===== config.mk =====
export PLATFORM = asap7
export DESIGN_NAME = can_frame_rx
export DESIGN_NICKNAME = d
export VERILOG_FILES = /design/src/rtl/can_frame_rx_pkg.sv /design/src/rtl/can_frame_rx_destuffer.sv /design/src/rtl/can_frame_rx.sv
export SDC_FILE = /design/constraint.sdc
export NUM_CORES = 1
export LEC_CHECK = 0
export ABC_AREA = 1
export BUFFER_PORTS_ARGS = -buffer_cell BUFx4_ASAP7_75t_R
export CAP_MARGIN = 20
export CORE_UTILIZATION = 60
export CORNER = BC
export DETAILED_ROUTE_END_ITERATION = 10
export PLACE_DENSITY = 0.82
export SLEW_MARGIN = 15
export SYNTH_ARGS = -nofsm -noshare
export SYNTH_HDL_FRONTEND = slang
export SYNTH_SLANG_ARGS = --single-unit

===== constraint.sdc =====
# times in ps, capacitances in fF
create_clock -name clk -period 460 [get_ports clk]
set_input_delay 69 -clock clk [delete_from_list [all_inputs] [get_ports clk]]
set_output_delay 69 -clock clk [all_outputs]
set_load 3 [all_outputs]

===== src/rtl/can_frame_rx_pkg.sv =====
// Shared types and constants for the CAN frame receiver.
// Optional destuffing is selected with the CAN_RX_DESTUFF_EN macro.
package can_pkg;

    typedef enum logic [2:0] {
        IDLE = 3'd0,
        ID   = 3'd1,
        DLC  = 3'd2,
        DATA = 3'd3,
        EOF  = 3'd4
    } rx_state_e;

    localparam logic [1:0] ERR_NONE  = 2'b00;
    localparam logic [1:0] ERR_FORM  = 2'b01;
    localparam logic [1:0] ERR_STUFF = 2'b10;

    localparam int DLC_BYTES_MAX = 8;
    localparam int STUFF_RUN     = 5;

endpackage


===== src/rtl/can_frame_rx_destuffer.sv =====
// Bit destuffer: tracks the run of equal bus levels and flags the stuff bit.
// Only instantiated when CAN_RX_DESTUFF_EN is defined.
module can_bit_destuffer
    import can_pkg::*;
(
    input  logic clk,
    input  logic rst,
    input  logic bit_en,
    input  logic rx_bit,
    input  logic i_start,
    input  logic i_active,
    output logic o_stuff,
    output logic o_err
);

    logic [2:0] r_run;
    logic       r_last;

    assign o_stuff = bit_en && i_active && (r_run == 3'(STUFF_RUN));
    assign o_err   = o_stuff && (rx_bit == r_last);

    // The stuff bit itself starts the next run, as does any level change.
    always_ff @(posedge clk or posedge rst) begin
        if (rst) begin
            r_run  <= 3'd0;
            r_last <= 1'b1;
        end else if (bit_en) begin
            if (i_start) begin
                r_run  <= 3'd1;
                r_last <= rx_bit;
            end else if (i_active) begin
                if (o_stuff || (rx_bit != r_last)) begin
                    r_run  <= 3'd1;
                    r_last <= rx_bit;
                end else begin
                    r_run  <= r_run + 3'd1;
                end
            end
        end
    end

endmodule


===== src/rtl/can_frame_rx.sv =====
// CAN frame receiver: deserialises SOF/ID/DLC/data and checks EOF framing.
// Define CAN_RX_DESTUFF_EN to enable bit destuffing from SOF to the last data bit.
module can_frame_rx
    import can_pkg::*;
#(
    parameter int ID_W      = 11,
    parameter int MAX_BYTES = DLC_BYTES_MAX,
    parameter int IFS_BITS  = 3,
    parameter int EOF_BITS  = 7
) (
    input  logic                   clk,
    input  logic                   rst,
    input  logic                   bit_en,
    input  logic                   rx_bit,
    output logic                   busy,
    output logic                   frame_valid,
    output logic [ID_W-1:0]        rx_id,
    output logic [3:0]             rx_dlc,
    output logic [8*MAX_BYTES-1:0] rx_data,
    output logic                   err,
    output logic [1:0]             err_code
);

    localparam int DATA_W = 8 * MAX_BYTES;
    localparam int CNT_W  = $clog2(DATA_W + ID_W + EOF_BITS + 1);
    localparam int RC_W   = $clog2(IFS_BITS + 1);
    localparam int DIDX_W = $clog2(DATA_W);

    localparam logic [RC_W-1:0]  IFS_CNT  = RC_W'(IFS_BITS);
    localparam logic [CNT_W-1:0] ID_LAST  = CNT_W'(ID_W - 1);
    localparam logic [CNT_W-1:0] DLC_LAST = CNT_W'(3);
    localparam logic [CNT_W-1:0] EOF_LAST = CNT_W'(EOF_BITS - 1);
    localparam logic [CNT_W-1:0] NB_MAX   = CNT_W'(MAX_BYTES);

    rx_state_e          r_state, w_state_nxt;
    logic [RC_W-1:0]    r_rcnt;
    logic [CNT_W-1:0]   r_cnt, r_data_last;
    logic [ID_W-1:0]    r_id_sh, r_rx_id;
    logic [3:0]         r_dlc_sh, r_rx_dlc;
    logic [DATA_W-1:0]  r_data_sh, r_rx_data;
    logic               r_frame_valid, r_err;
    logic [1:0]         r_err_code;

    logic               w_sof, w_done, w_form_err, w_bit;
    logic               w_stuff, w_stuff_err;
    logic [3:0]         w_dlc_new;
    logic [CNT_W-1:0]   w_dlc_ext, w_nbytes;
    logic [DIDX_W-1:0]  w_data_idx;

`ifdef CAN_RX_DESTUFF_EN
    can_bit_destuffer u_destuffer (
        .clk      (clk),
        .rst      (rst),
        .bit_en   (bit_en),
        .rx_bit   (rx_bit),
        .i_start  (w_sof),
        .i_active ((r_state == ID) || (r_state == DLC) || (r_state == DATA)),
        .o_stuff  (w_stuff),
        .o_err    (w_stuff_err)
    );
`else
    assign w_stuff     = 1'b0;
    assign w_stuff_err = 1'b0;
`endif

    assign w_bit      = bit_en && !w_stuff;
    assign w_dlc_new  = {r_dlc_sh[2:0], rx_bit};
    assign w_dlc_ext  = CNT_W'(w_dlc_new);
    assign w_nbytes   = (w_dlc_ext > NB_MAX) ? NB_MAX : w_dlc_ext;
    // Byte k occupies [8k+7:8k] and arrives MSB first: invert the bit-in-byte index.
    assign w_data_idx = {r_cnt[DIDX_W-1:3], ~r_cnt[2:0]};

    always_ff @(posedge clk or posedge rst) begin
        if (rst) r_state <= IDLE;
        else     r_state <= w_state_nxt;
    end

    always_comb begin
        w_state_nxt = r_state;
        w_sof       = 1'b0;
        w_done      = 1'b0;
        w_form_err  = 1'b0;
        case (r_state)
            IDLE: if (bit_en && !rx_bit && (r_rcnt == IFS_CNT)) begin
                w_state_nxt = ID;
                w_sof       = 1'b1;
            end
            ID: begin
                if (w_stuff_err)                        w_state_nxt = IDLE;
                else if (w_bit && (r_cnt == ID_LAST))   w_state_nxt = DLC;
            end
            DLC: begin
                if (w_stuff_err)                        w_state_nxt = IDLE;
                else if (w_bit && (r_cnt == DLC_LAST))  w_state_nxt = (w_nbytes == '0) ? EOF : DATA;
            end
            DATA: begin
                if (w_stuff_err)                          w_state_nxt = IDLE;
                else if (w_bit && (r_cnt == r_data_last)) w_state_nxt = EOF;
            end
            EOF: if (bit_en) begin
                if (!rx_bit) begin
                    w_state_nxt = IDLE;
                    w_form_err  = 1'b1;
                end else if (r_cnt == EOF_LAST) begin
                    w_state_nxt = IDLE;
                    w_done      = 1'b1;
                end
            end
            default: w_state_nxt = IDLE;
        endcase
    end

    // Recessive run only accumulates while idle, so EOF bits never count toward IFS.
    always_ff @(posedge clk or posedge rst) begin
        if (rst) begin
            r_rcnt <= '0;
        end else if (r_state != IDLE) begin
            r_rcnt <= '0;
        end else if (bit_en) begin
            if (!rx_bit)                r_rcnt <= '0;
            else if (r_rcnt != IFS_CNT) r_rcnt <= r_rcnt + RC_W'(1);
        end
    end

    always_ff @(posedge clk or posedge rst) begin
        if (rst) begin
            r_cnt       <= '0;
            r_data_last <= '0;
            r_id_sh     <= '0;
            r_dlc_sh    <= '0;
            r_data_sh   <= '0;
        end else begin
            if (w_state_nxt != r_state)            r_cnt <= '0;
            else if (w_bit && (r_state != IDLE))   r_cnt <= r_cnt + CNT_W'(1);

            if (w_sof) begin
                r_id_sh   <= '0;
                r_dlc_sh  <= '0;
                r_data_sh <= '0;
            end else if (w_bit && !w_stuff_err) begin
                case (r_state)
                    ID:   r_id_sh <= {r_id_sh[ID_W-2:0], rx_bit};
                    DLC: begin
                        r_dlc_sh    <= w_dlc_new;
                        r_data_last <= (w_nbytes << 3) - CNT_W'(1);
                    end
                    DATA: r_data_sh[w_data_idx] <= rx_bit;
                    default: ;
                endcase
            end
        end
    end

    always_ff @(posedge clk or posedge rst) begin
        if (rst) begin
            r_frame_valid <= 1'b0;
            r_err         <= 1'b0;
            r_err_code    <= ERR_NONE;
            r_rx_id       <= '0;
            r_rx_dlc      <= '0;
            r_rx_data     <= '0;
        end else begin
            r_frame_valid <= w_done;
            r_err         <= w_form_err || w_stuff_err;
            if (w_done) begin
                r_rx_id    <= r_id_sh;
                r_rx_dlc   <= r_dlc_sh;
                r_rx_data  <= r_data_sh;
                r_err_code <= ERR_NONE;
            end else if (w_form_err) begin
                r_err_code <= ERR_FORM;
            end else if (w_stuff_err) begin
                r_err_code <= ERR_STUFF;
            end
        end
    end

    assign busy        = (r_state != IDLE);
    assign frame_valid = r_frame_valid;
    assign err         = r_err;
    assign err_code    = r_err_code;
    assign rx_id       = r_rx_id;
    assign rx_dlc      = r_rx_dlc;
    assign rx_data     = r_rx_data;

endmodule


; After elaboration in Yosys (flattened, before gate mapping)
; Index checks and enable logic that the tools add are counted.
[classes]
n_addsub = 3
n_bitwise = 2
reduce_logical = 23
mux = 39
n_lt_le_gt_ge = 3
n_eq_ne = 12
[op_table]
columns = cell, n
row1 = $mux W64, 3
row2 = $bwmux W64, 1
row3 = $mux W11, 3
row4 = $mux W3, 8
row5 = $mux W4, 4
row6 = $pmux W3 S5, 1
row7 = $mux W7, 2
row8 = $reduce_bool A2 Y1, 7
row9 = $mux W2, 6
row10 = $mux W1, 10
row11 = $reduce_and A2 Y1, 4
row12 = $add A7 B1 Y7 const B, 1
row13 = $eq A7 B2 Y1 const B, 1
row14 = $eq A7 B3 Y1 const B, 1
row15 = $eq A7 B4 Y1 const B, 1
row16 = $eq A7 B7 Y1, 1
row17 = $logic_and A1 B1 Y1, 7
row18 = $logic_not A7 Y1, 1
row19 = $lt A6 B7 Y1 const B, 1
row20 = $sub A7 B1 Y7 const B, 1
row21 = $demux W1 S6, 1
row22 = $eq A3 B2 Y1 const B, 2
row23 = $ge A6 B1 Y1 const B, 1
row24 = $gt A4 B4 Y1 const B, 1
row25 = 13 further kinds, 13
[word_totals]
wordCells = 95
reg_bits = 181

; Logic depth before layout (Yosys ltp)
; Gate-level depths: netlist of run 1.
[depth]
ltp_word = 9
mapped_depth = 11
mapped_depth_nobuf = 10

; Worst setup path before layout of run 1
; OpenSTA, ideal clock, no wires.
[synth_timing]
kind = input to register
start = in bit_en
end = reg r_data_sh[10]
setup_time_ps = 14.6
path_stages = 10
arrival_ps = 212.4
path_buffers = 3
slack_ps = 232.9
path_cell_list = BUFx6f -> INVx3 -> NOR2x2 -> NAND2x1 -> NOR2x2 -> INVx2 -> BUFx3 -> BUFx3 -> OA21x2 -> OA21x2
[synth_via]
elab_chain_len = 6
elab_cells_between_ends = 8
classes_between = 3 x mux / 5 x reduce/logical
[synth_lines]
columns = element, line
row1 = from (decl), can_frame_rx.sv:13  ; input logic bit_en,
row2 = $logic_and A1 B1 Y1 (2 in series), can_frame_rx.sv:84  ; IDLE: if (bit_en && !rx_bit && (r_rcnt == IFS_CNT)) begin
row3 = $mux W1, can_frame_rx.sv:84
row4 = $mux W1, can_frame_rx.sv:83  ; case (r_state)
row5 = $reduce_bool A2 Y1 (no source line), --
row6 = $reduce_and A2 Y1 (no source line), --
row7 = "to (signal, indexed assignment)", can_frame_rx.sv:147  ; DATA: r_data_sh[w_data_idx] <= rx_bit;
row8 = to (decl), can_frame_rx.sv:40  ; logic [DATA_W-1:0] r_data_sh, r_rx_data;
; Parallel ways exist; a longest one is shown, timed or not.
; A chain may end at the register's enable or synchronous reset.

; Worst setup path in the final report of run 1
[layout_timing]
start = reg r_state[0]
end = reg r_data_sh[22]
[layout_via]
elab_chain_len = 4
elab_cells_between_ends = 7
classes_between = 1 x eq/ne / 2 x mux / 4 x reduce/logical
[layout_lines]
columns = element, line
row1 = from (decl), can_frame_rx.sv:35  ; rx_state_e r_state, w_state_nxt;
row2 = from (signal assigned), can_frame_rx.sv:75  ; else r_state <= w_state_nxt;
row3 = $logic_not A3 Y1, can_frame_rx.sv:83
row4 = $mux W1, can_frame_rx.sv:83
row5 = $reduce_bool A2 Y1 (no source line), --
row6 = $reduce_and A2 Y1 (no source line), --
; Parallel ways exist; a longest one is shown, timed or not.

==> impl_metrics.env, run 1 <==
export IMPL_period_minus_slack_ps=333.0
export IMPL_setup_worst_path_start_class="register"
export IMPL_hold_violations=0
export IMPL_setup_viol=0
export IMPL_place_gp_congestion=0.5815
export IMPL_insertion_delay_ps=64
export IMPL_cts_sinks=178
export IMPL_io_buffers=86
export IMPL_final_layout_size_suffix_gt1_frac=0.2390
export IMPL_routed_via_density=6.601
export IMPL_async_reset_ff_frac=1.000
export IMPL_gr_total_overflow=0
export IMPL_pin_count=88
export IMPL_dr_first_iter_drc_count=252
export IMPL_mostFrequentLayoutCells="DFFASRHQNx1 (178), TIEHIx1 (178), NOR2x1 (162)"
export IMPL_setup_tns_ps=0
export IMPL_crit_required_ps=508
export IMPL_dr_pass1_iters=4
export IMPL_synth_xor_area_frac=0.01054
export IMPL_crit_path_end_kind="register"
export IMPL_synth_seq_cells=178
export IMPL_placementRows=55
export IMPL_p_leak_nw=82.80
export IMPL_clock_path_buffers=2
export IMPL_wl_m2_um=883
export IMPL_synth_compound_area_share=0.1841
export IMPL_slew_headroom=0.4132
export IMPL_period_share=0.7239
export IMPL_status="complete, no violations"
export IMPL_synthCells=979
export IMPL_min_path_type="input port to async pin"
export IMPL_cp_arrival_ps=381
export IMPL_core_area_um2=223.7
export IMPL_synth_cell_types=35
export IMPL_cts_root_buf="BUFx4"
export IMPL_die_area_um2=292.7
export IMPL_synthAdderAreaFrac=0
export IMPL_path_class="register to register"
export IMPL_synth_comb_area_leader="simple AND/OR/NAND/NOR gates"
export IMPL_clk_pin_slew_ps=15
export IMPL_critPathMaxFanout=31
export IMPL_rrSetupSlack_ps=127
export IMPL_fin_ws_ps=127.0
export IMPL_dp_slack_ps=95.97
export IMPL_holdBufCountCts=0
export IMPL_ys_warn_count=1
export IMPL_dp_final_hpwl_um=1620
export IMPL_ant_nets=0
export IMPL_post_cts_resized=0
export IMPL_htree_levels=4
export IMPL_post_cts_setup_buffers=0
export IMPL_insertedDiodeCount=0
export IMPL_synth_area_um2=137.0
export IMPL_synthSimpleGateAreaFrac=0.2301
export IMPL_ys_seq_area_frac=0.4927
export IMPL_grt_usage=0.09998
export IMPL_wl_per_cell_um=1.774
export IMPL_die_h_um=17.11
export IMPL_die_w_um=17.11
export IMPL_synth_top_area_frac=0.4927
export IMPL_dr_wl_m4_um=215
export IMPL_ir_drop_uv=3747
export IMPL_nNetsFinal=1214
export IMPL_synth_largest_area_cell="DFFASRHQNx1"
export IMPL_start_util=0.6122
export IMPL_grt_pass1_vias=8155
export IMPL_grt_pass1_wl_um=3926
export IMPL_maxCapViolCount=0
export IMPL_worst_pin_slew_ps=187.8
export IMPL_slew_viol_final=0
export IMPL_routed_wl_um=2363
export IMPL_synthFlopType="DFFASRHQNx1"
export IMPL_cts_buffers=17
export IMPL_skew_ps=5.207
export IMPL_synth_avg_cell_area_um2=0.1399
export IMPL_drc=0
export IMPL_powerDensity_nw_per_um2=10640
export IMPL_grt_start_max_net_pins=62
export IMPL_wl_m3_um=1204
export IMPL_vias=8792
export IMPL_cts_tree="done"
export IMPL_max_freq_mhz=3003
export IMPL_synthTopCellsByArea="DFFASRHQNx1 (49%), NOR2x1 (10%), AO21x1 (7.5%), NAND2x1 (5.6%), OA21x2 (5.4%)"
export IMPL_rsz0062_at_grt="no"
export IMPL_area_growth_pct=15.19
[final timing paths]
kind                                   from            end  depth (start not counted)
worst max register to register   r_state[0]  r_data_sh[22]                          8
max in group asynchronous               rst    rx_data[50]                          3
min in group clk                     bit_en    r_dlc_sh[2]                          2
worst min register to register  r_id_sh[10]    r_id_sh[10]                          1
worst min-delay path                    rst     rx_data[9]                          2
worst max-delay path             r_state[0]  r_data_sh[22]                          8
[power by group]
group	switching, mW	total [mW]	leakage, nW	internal [mW]
Clock	0.227	0.496	4.63	0.269
Combinational	0.215	0.416	58.6	0.201
Sequential	0.137	0.766	19.6	0.629
[state kept, by name, indices dropped and copies added, names as in the netlist, 3 cells and up]
name / flops
r_state: 3
r_id_sh: 11
rx_dlc: 4
rx_id: 11
rx_data: 64
r_data_sh: 64
r_dlc_sh: 4
r_data_last: 5
r_cnt: 7
[cells in the mapped netlist, types with 2 or more instances]
cell	count
BUFx4f	2
AND3x1	45
AND3x2	2
AO21x2	30
AND2x2	33
NAND2x1	88
OAI21x1	9
BUFx3	16
INVx1	119
INVx2	5
NAND3x2	2
NAND3x1	5
AO21x1	117
OA21x2	73
XNOR2x2	4
OAI22x1	9
DFFASRHQNx1	178
AOI21x1	13
NOR2x2	2
NOR3x1	2
AO32x1	3
BUFx6f	10
NOR2x1	162
OA211x2	2
BUFx2	34
XOR2x2	5
[layer usage]
metal | track usage | share of wire
M2 | 0.2399 | 0.37
M7 | 0 | 0
M4 | 0.02120 | 0.091
M5 | 0.02533 | 0.025
M3 | 0.2045 | 0.51
M6 | 0 | 0
[cell type report]
type                            instances  area (um^2)
Clock buffer                           23        4.287
Clock inverter                          8        1.196
Fill cell                            1190        65.96
Inverter                              126        5.686
Multi-Input combinational cell        611        58.17
Sequential cell                       178        67.48
Tap cell                              110        3.208
Tie cell                              179        7.829
Timing Repair Buffer                   97        9.914
[cells by family after synthesis]
group | after synthesis
xor+xnor | 9
buf+inv | 188
compound gates | 256
simple gates | 346
flops | 178
other cells | 2
[critical path, cell delays in order, from the launching register on]
cell         delay, ps
DFFASRHQNx1         58
INVx1               22
AND3x1              28
AND2x2              50
INVx1               57
BUFx3               41
OA21x2              25
NAND2x1              8
OA21x2              17
[per-stage QoR]
step	hold slack (ps)	util	area, um^2	total power, mW	cells
floorplan	37.88	-	144.7	1.152	1156
global placement	39.32	0.6807	152.3	1.182	1301
detailed placement	39.43	0.6807	152.3	1.188	1301
CTS	32.60	0.7052	157.8	1.680	1332
global route	30.98	0.7052	157.8	1.722	1332
finish	25.31	0.7052	157.8	1.678	1332
Note: power is estimated with default switching activity, not from simulation.
==> inputs of run 2 (changes only) <==
--- a/config.mk
+++ b/config.mk
@@ -5,7 +5,7 @@
 export SDC_FILE = /design/constraint.sdc
 export NUM_CORES = 1
 export LEC_CHECK = 0
-export ABC_AREA = 1
+export ABC_AREA = 0
 export BUFFER_PORTS_ARGS = -buffer_cell BUFx4_ASAP7_75t_R
 export CAP_MARGIN = 20
 export CORE_UTILIZATION = 60
==> constraint.sdc (replaced) <==
# times in ps, capacitances in fF
create_clock -name clk -period 325 [get_ports clk]
set_input_delay 48.75 -clock clk [delete_from_list [all_inputs] [get_ports clk]]
set_output_delay 48.75 -clock clk [all_outputs]
set_load 3 [all_outputs]
==> run 2 against run 1 <==
Synthesized cell count is 13% lower; final cell count shrank 8.7%; combinational power is 18% lower; flip-flop and latch count did not move; critical path depth is 1 lower; clock power rose by 52%; die area shrank 8.4%; power rose by 6.3%; wire length is the same; area after synthesis down 9.5%; fmax grew 23%; largest cell class unchanged.
==> impl_metrics.env, run 2 <==
export IMPL_period_share=0.8316
export IMPL_synthCells=848
export IMPL_synth_most_common_cell="DFFASRHQNx1"
export IMPL_die_area_um2=268.0
export IMPL_drc=0
export IMPL_max_freq_mhz=3700
export IMPL_hold_violations=0
export IMPL_ys_seq_area_frac=0.5444
export IMPL_synth_avg_cell_area_um2=0.1462
export IMPL_rrSetupSlack_ps=55
export IMPL_powerDensity_nw_per_um2=12140
export IMPL_setup_worst_path_start_class="register"
export IMPL_dr_pass1_iters=6
export IMPL_crit_path_end_kind="register"
export IMPL_grt_start_max_net_pins=59
export IMPL_die_h_um=16.37
export IMPL_synth_largest_area_cell="DFFASRHQNx1"
export IMPL_start_util=0.6169
export IMPL_clk_pin_slew_ps=14
export IMPL_place_gp_congestion=0.5665
export IMPL_finalNonFillerCells=1216
export IMPL_cts_tree="done"
export IMPL_die_w_um=16.37
export IMPL_p_leak_nw=78.88
export IMPL_critPathSlowestCell="DFFASRHQNx1"
export IMPL_cp_top_family="simple AND/OR/NAND/NOR gates"
export IMPL_io_buffers=86
export IMPL_synth_cell_types=35
export IMPL_path_class="register to register"
export IMPL_rsz0062_at_grt="no"
export IMPL_worstPathBufferInverterCount=2
export IMPL_crit_cells=7
export IMPL_ir_drop_uv=5417
export IMPL_insertedDiodeCount=0
export IMPL_routed_wl_um=2363
export IMPL_maxCapViolCount=0
export IMPL_dp_final_hpwl_um=1632
export IMPL_cp_arrival_ps=318
export IMPL_vias=8468
export IMPL_synth_seq_cells=178
export IMPL_final_layout_size_suffix_gt1_frac=0.2689
export IMPL_async_reset_ff_frac=1.000
export IMPL_core_area_um2=200.9
export IMPL_synthTopCellsByArea="DFFASRHQNx1 (54%), NAND2x1 (8.5%), OA21x2 (6.8%), INVx1 (6.1%), OA211x2 (5.1%)"
export IMPL_fillers=1046
export IMPL_pin_count=88
export IMPL_placedCellCount=1184
export IMPL_cts_buffers=17
export IMPL_gr_total_overflow=0
export IMPL_routed_via_density=6.964
export IMPL_ys_top_cells_by_count="DFFASRHQNx1 (178), INVx1 (173), NAND2x1 (120)"
export IMPL_mostFrequentLayoutCells="DFFASRHQNx1 (178), TIEHIx1 (178), INVx1 (172)"
export IMPL_max_stage_delay_ps=71
export IMPL_grt_pass1_wl_um=3768
export IMPL_grt_pass1_vias=7503
export IMPL_ant_nets=0
export IMPL_grt_usage=0.1087
export IMPL_crit_required_ps=373
export IMPL_min_path_type="input port to async pin"
export IMPL_nNetsFinal=1104
export IMPL_dr_first_iter_drc_count=320
export IMPL_setup_viol=0
export IMPL_cts_root_buf="BUFx4"
export IMPL_dr_wl_m4_um=323
export IMPL_synthFlopType="DFFASRHQNx1"
export IMPL_clock_path_buffers=2
export IMPL_setup_tns_ps=0
export IMPL_slew_headroom=0.5215
export IMPL_status="complete, no violations"
export IMPL_critPathMaxFanout=27
export IMPL_htree_levels=4
export IMPL_worst_pin_slew_ps=153.1
export IMPL_path_cells="AND3x1 > AND4x1 > NAND2x1 > INVx3 > BUFx3 > NAND2x1 > OA21x2"
export IMPL_r2r_end="rx_data[40]"
export IMPL_placementRows=52
export IMPL_insertion_delay_ps=64
export IMPL_ff2ff_path_depth=7
export IMPL_ys_warn_count=1
export IMPL_wl_per_cell_um=1.943
export IMPL_synth_top_area_frac=0.5444
export IMPL_cpMostUsedCell="NAND2x1"
export IMPL_worstReg2RegStart="r_cnt[5]"
export IMPL_synth_area_um2=123.9
export IMPL_slew_viol_final=0
export IMPL_area_growth_pct=18.54
export IMPL_cts_sinks=178
export IMPL_wl_m3_um=1202
export IMPL_wl_m2_um=754
export IMPL_skew_ps=4.736
export IMPL_period_minus_slack_ps=270.3
## run 2: cell types whose count changed in the layout (fill, tap and decap cells not counted), sizes merged, moves of 23 or more
cell | previous run | this run
AND2 | 33 | 10
AO21 | 147 | 59
INV | 132 | 179
NAND2 | 89 | 120
NOR2 | 164 | 6
OA211 | 2 | 54
## run 2: worst max-delay path by stage
stage | startpoint | end | slack (ps)
final | r_cnt[5] | rx_data[40] | 55
after floorplan | r_cnt[3] | r_cnt[0] | 106
after global routing | r_cnt[5] | rx_data[33] | 53
after detailed placement | bit_en | rx_data[28] | 64
after CTS | r_cnt[5] | rx_data[24] | 66
after global placement | bit_en | rx_data[28] | 65
## run 2: layer usage
metal  global-route usage  up-vias  share of wire
M1                      -     3083              -
M2                 0.2531     4591           0.32
M3                 0.2214      695           0.51
M4                0.03144       99           0.14
M5                0.02942        0          0.035
M6                      0        0              0
M7                      0        -              0
## run 2: stage by stage
| stage | instance area, um^2 | power (mW) | utilization | setup WS (ps) | hold slack (ps) |
|---|---|---|---|---|---|
| 6_report | 146.9 | 1.784 | 0.7313 | 54.73 | 5.033 |
| 5_1_grt | 146.9 | 1.831 | 0.7313 | 52.85 | 5.081 |
| 4_1_cts | 146.9 | 1.782 | 0.7309 | 66.25 | 4.586 |
| 3_5_place_dp | 141.1 | 1.037 | 0.7021 | 63.72 | 41.30 |
| 3_3_place_gp | 141.1 | 1.033 | 0.7021 | 64.72 | 40.99 |
| 2_1_floorplan | 131.7 | 0.9992 | - | 105.7 | 39.33 |
## run 2: logic make-up (layout without fill, tap and decap cells)
kind of cell | count (synthesis) | after routing | synth area share
XOR/XNOR | 8 | 8 | 0.01035
buffers and inverters | 224 | 311 | 0.09799
other | 2 | 179 | 0.0007058
AO/OA/AOI/OAI | 231 | 231 | 0.1964
flip-flops | 178 | 178 | 0.5444
AND/OR/NAND/NOR | 205 | 205 | 0.1501
## run 2: area by class of cell
cell class | instances | area (um^2) | area share
multi-input cells | 444 | 44.24 | 0.3011
inverters | 176 | 7.815 | 0.05319
tie cells | 179 | 7.829 | 0.05329
repair buffers | 104 | 10.75 | 0.07314
flip-flops and latches | 178 | 67.48 | 0.4593
clock inverters | 4 | 0.5832 | 0.003969
clock buffers | 27 | 5.205 | 0.03543
well taps | 104 | 3.033 | 0.02064
## run 2: power by group
part	total, mW	leakage (nW)	switching [mW]	internal [mW]
clock network	0.752	5.18	0.302	0.450
registers	0.688	18.2	0.0755	0.613
logic	0.343	55.5	0.184	0.159
## run 2: timing repair
action / CTS / global route
hold endpoints to repair: 0 / 3
setup buffers: 0 / 0
hold buffers: 0 / 1
gates resized for setup: 0 / 0
## run 2: worst reg2reg max path, stage delays in order, from the launching register on
cell and delay (ps):
DFFASRHQNx1 71, AND3x1 30, AND4x1 22, NAND2x1 20, INVx3 26, BUFx3 53
NAND2x1 16, OA21x2 17
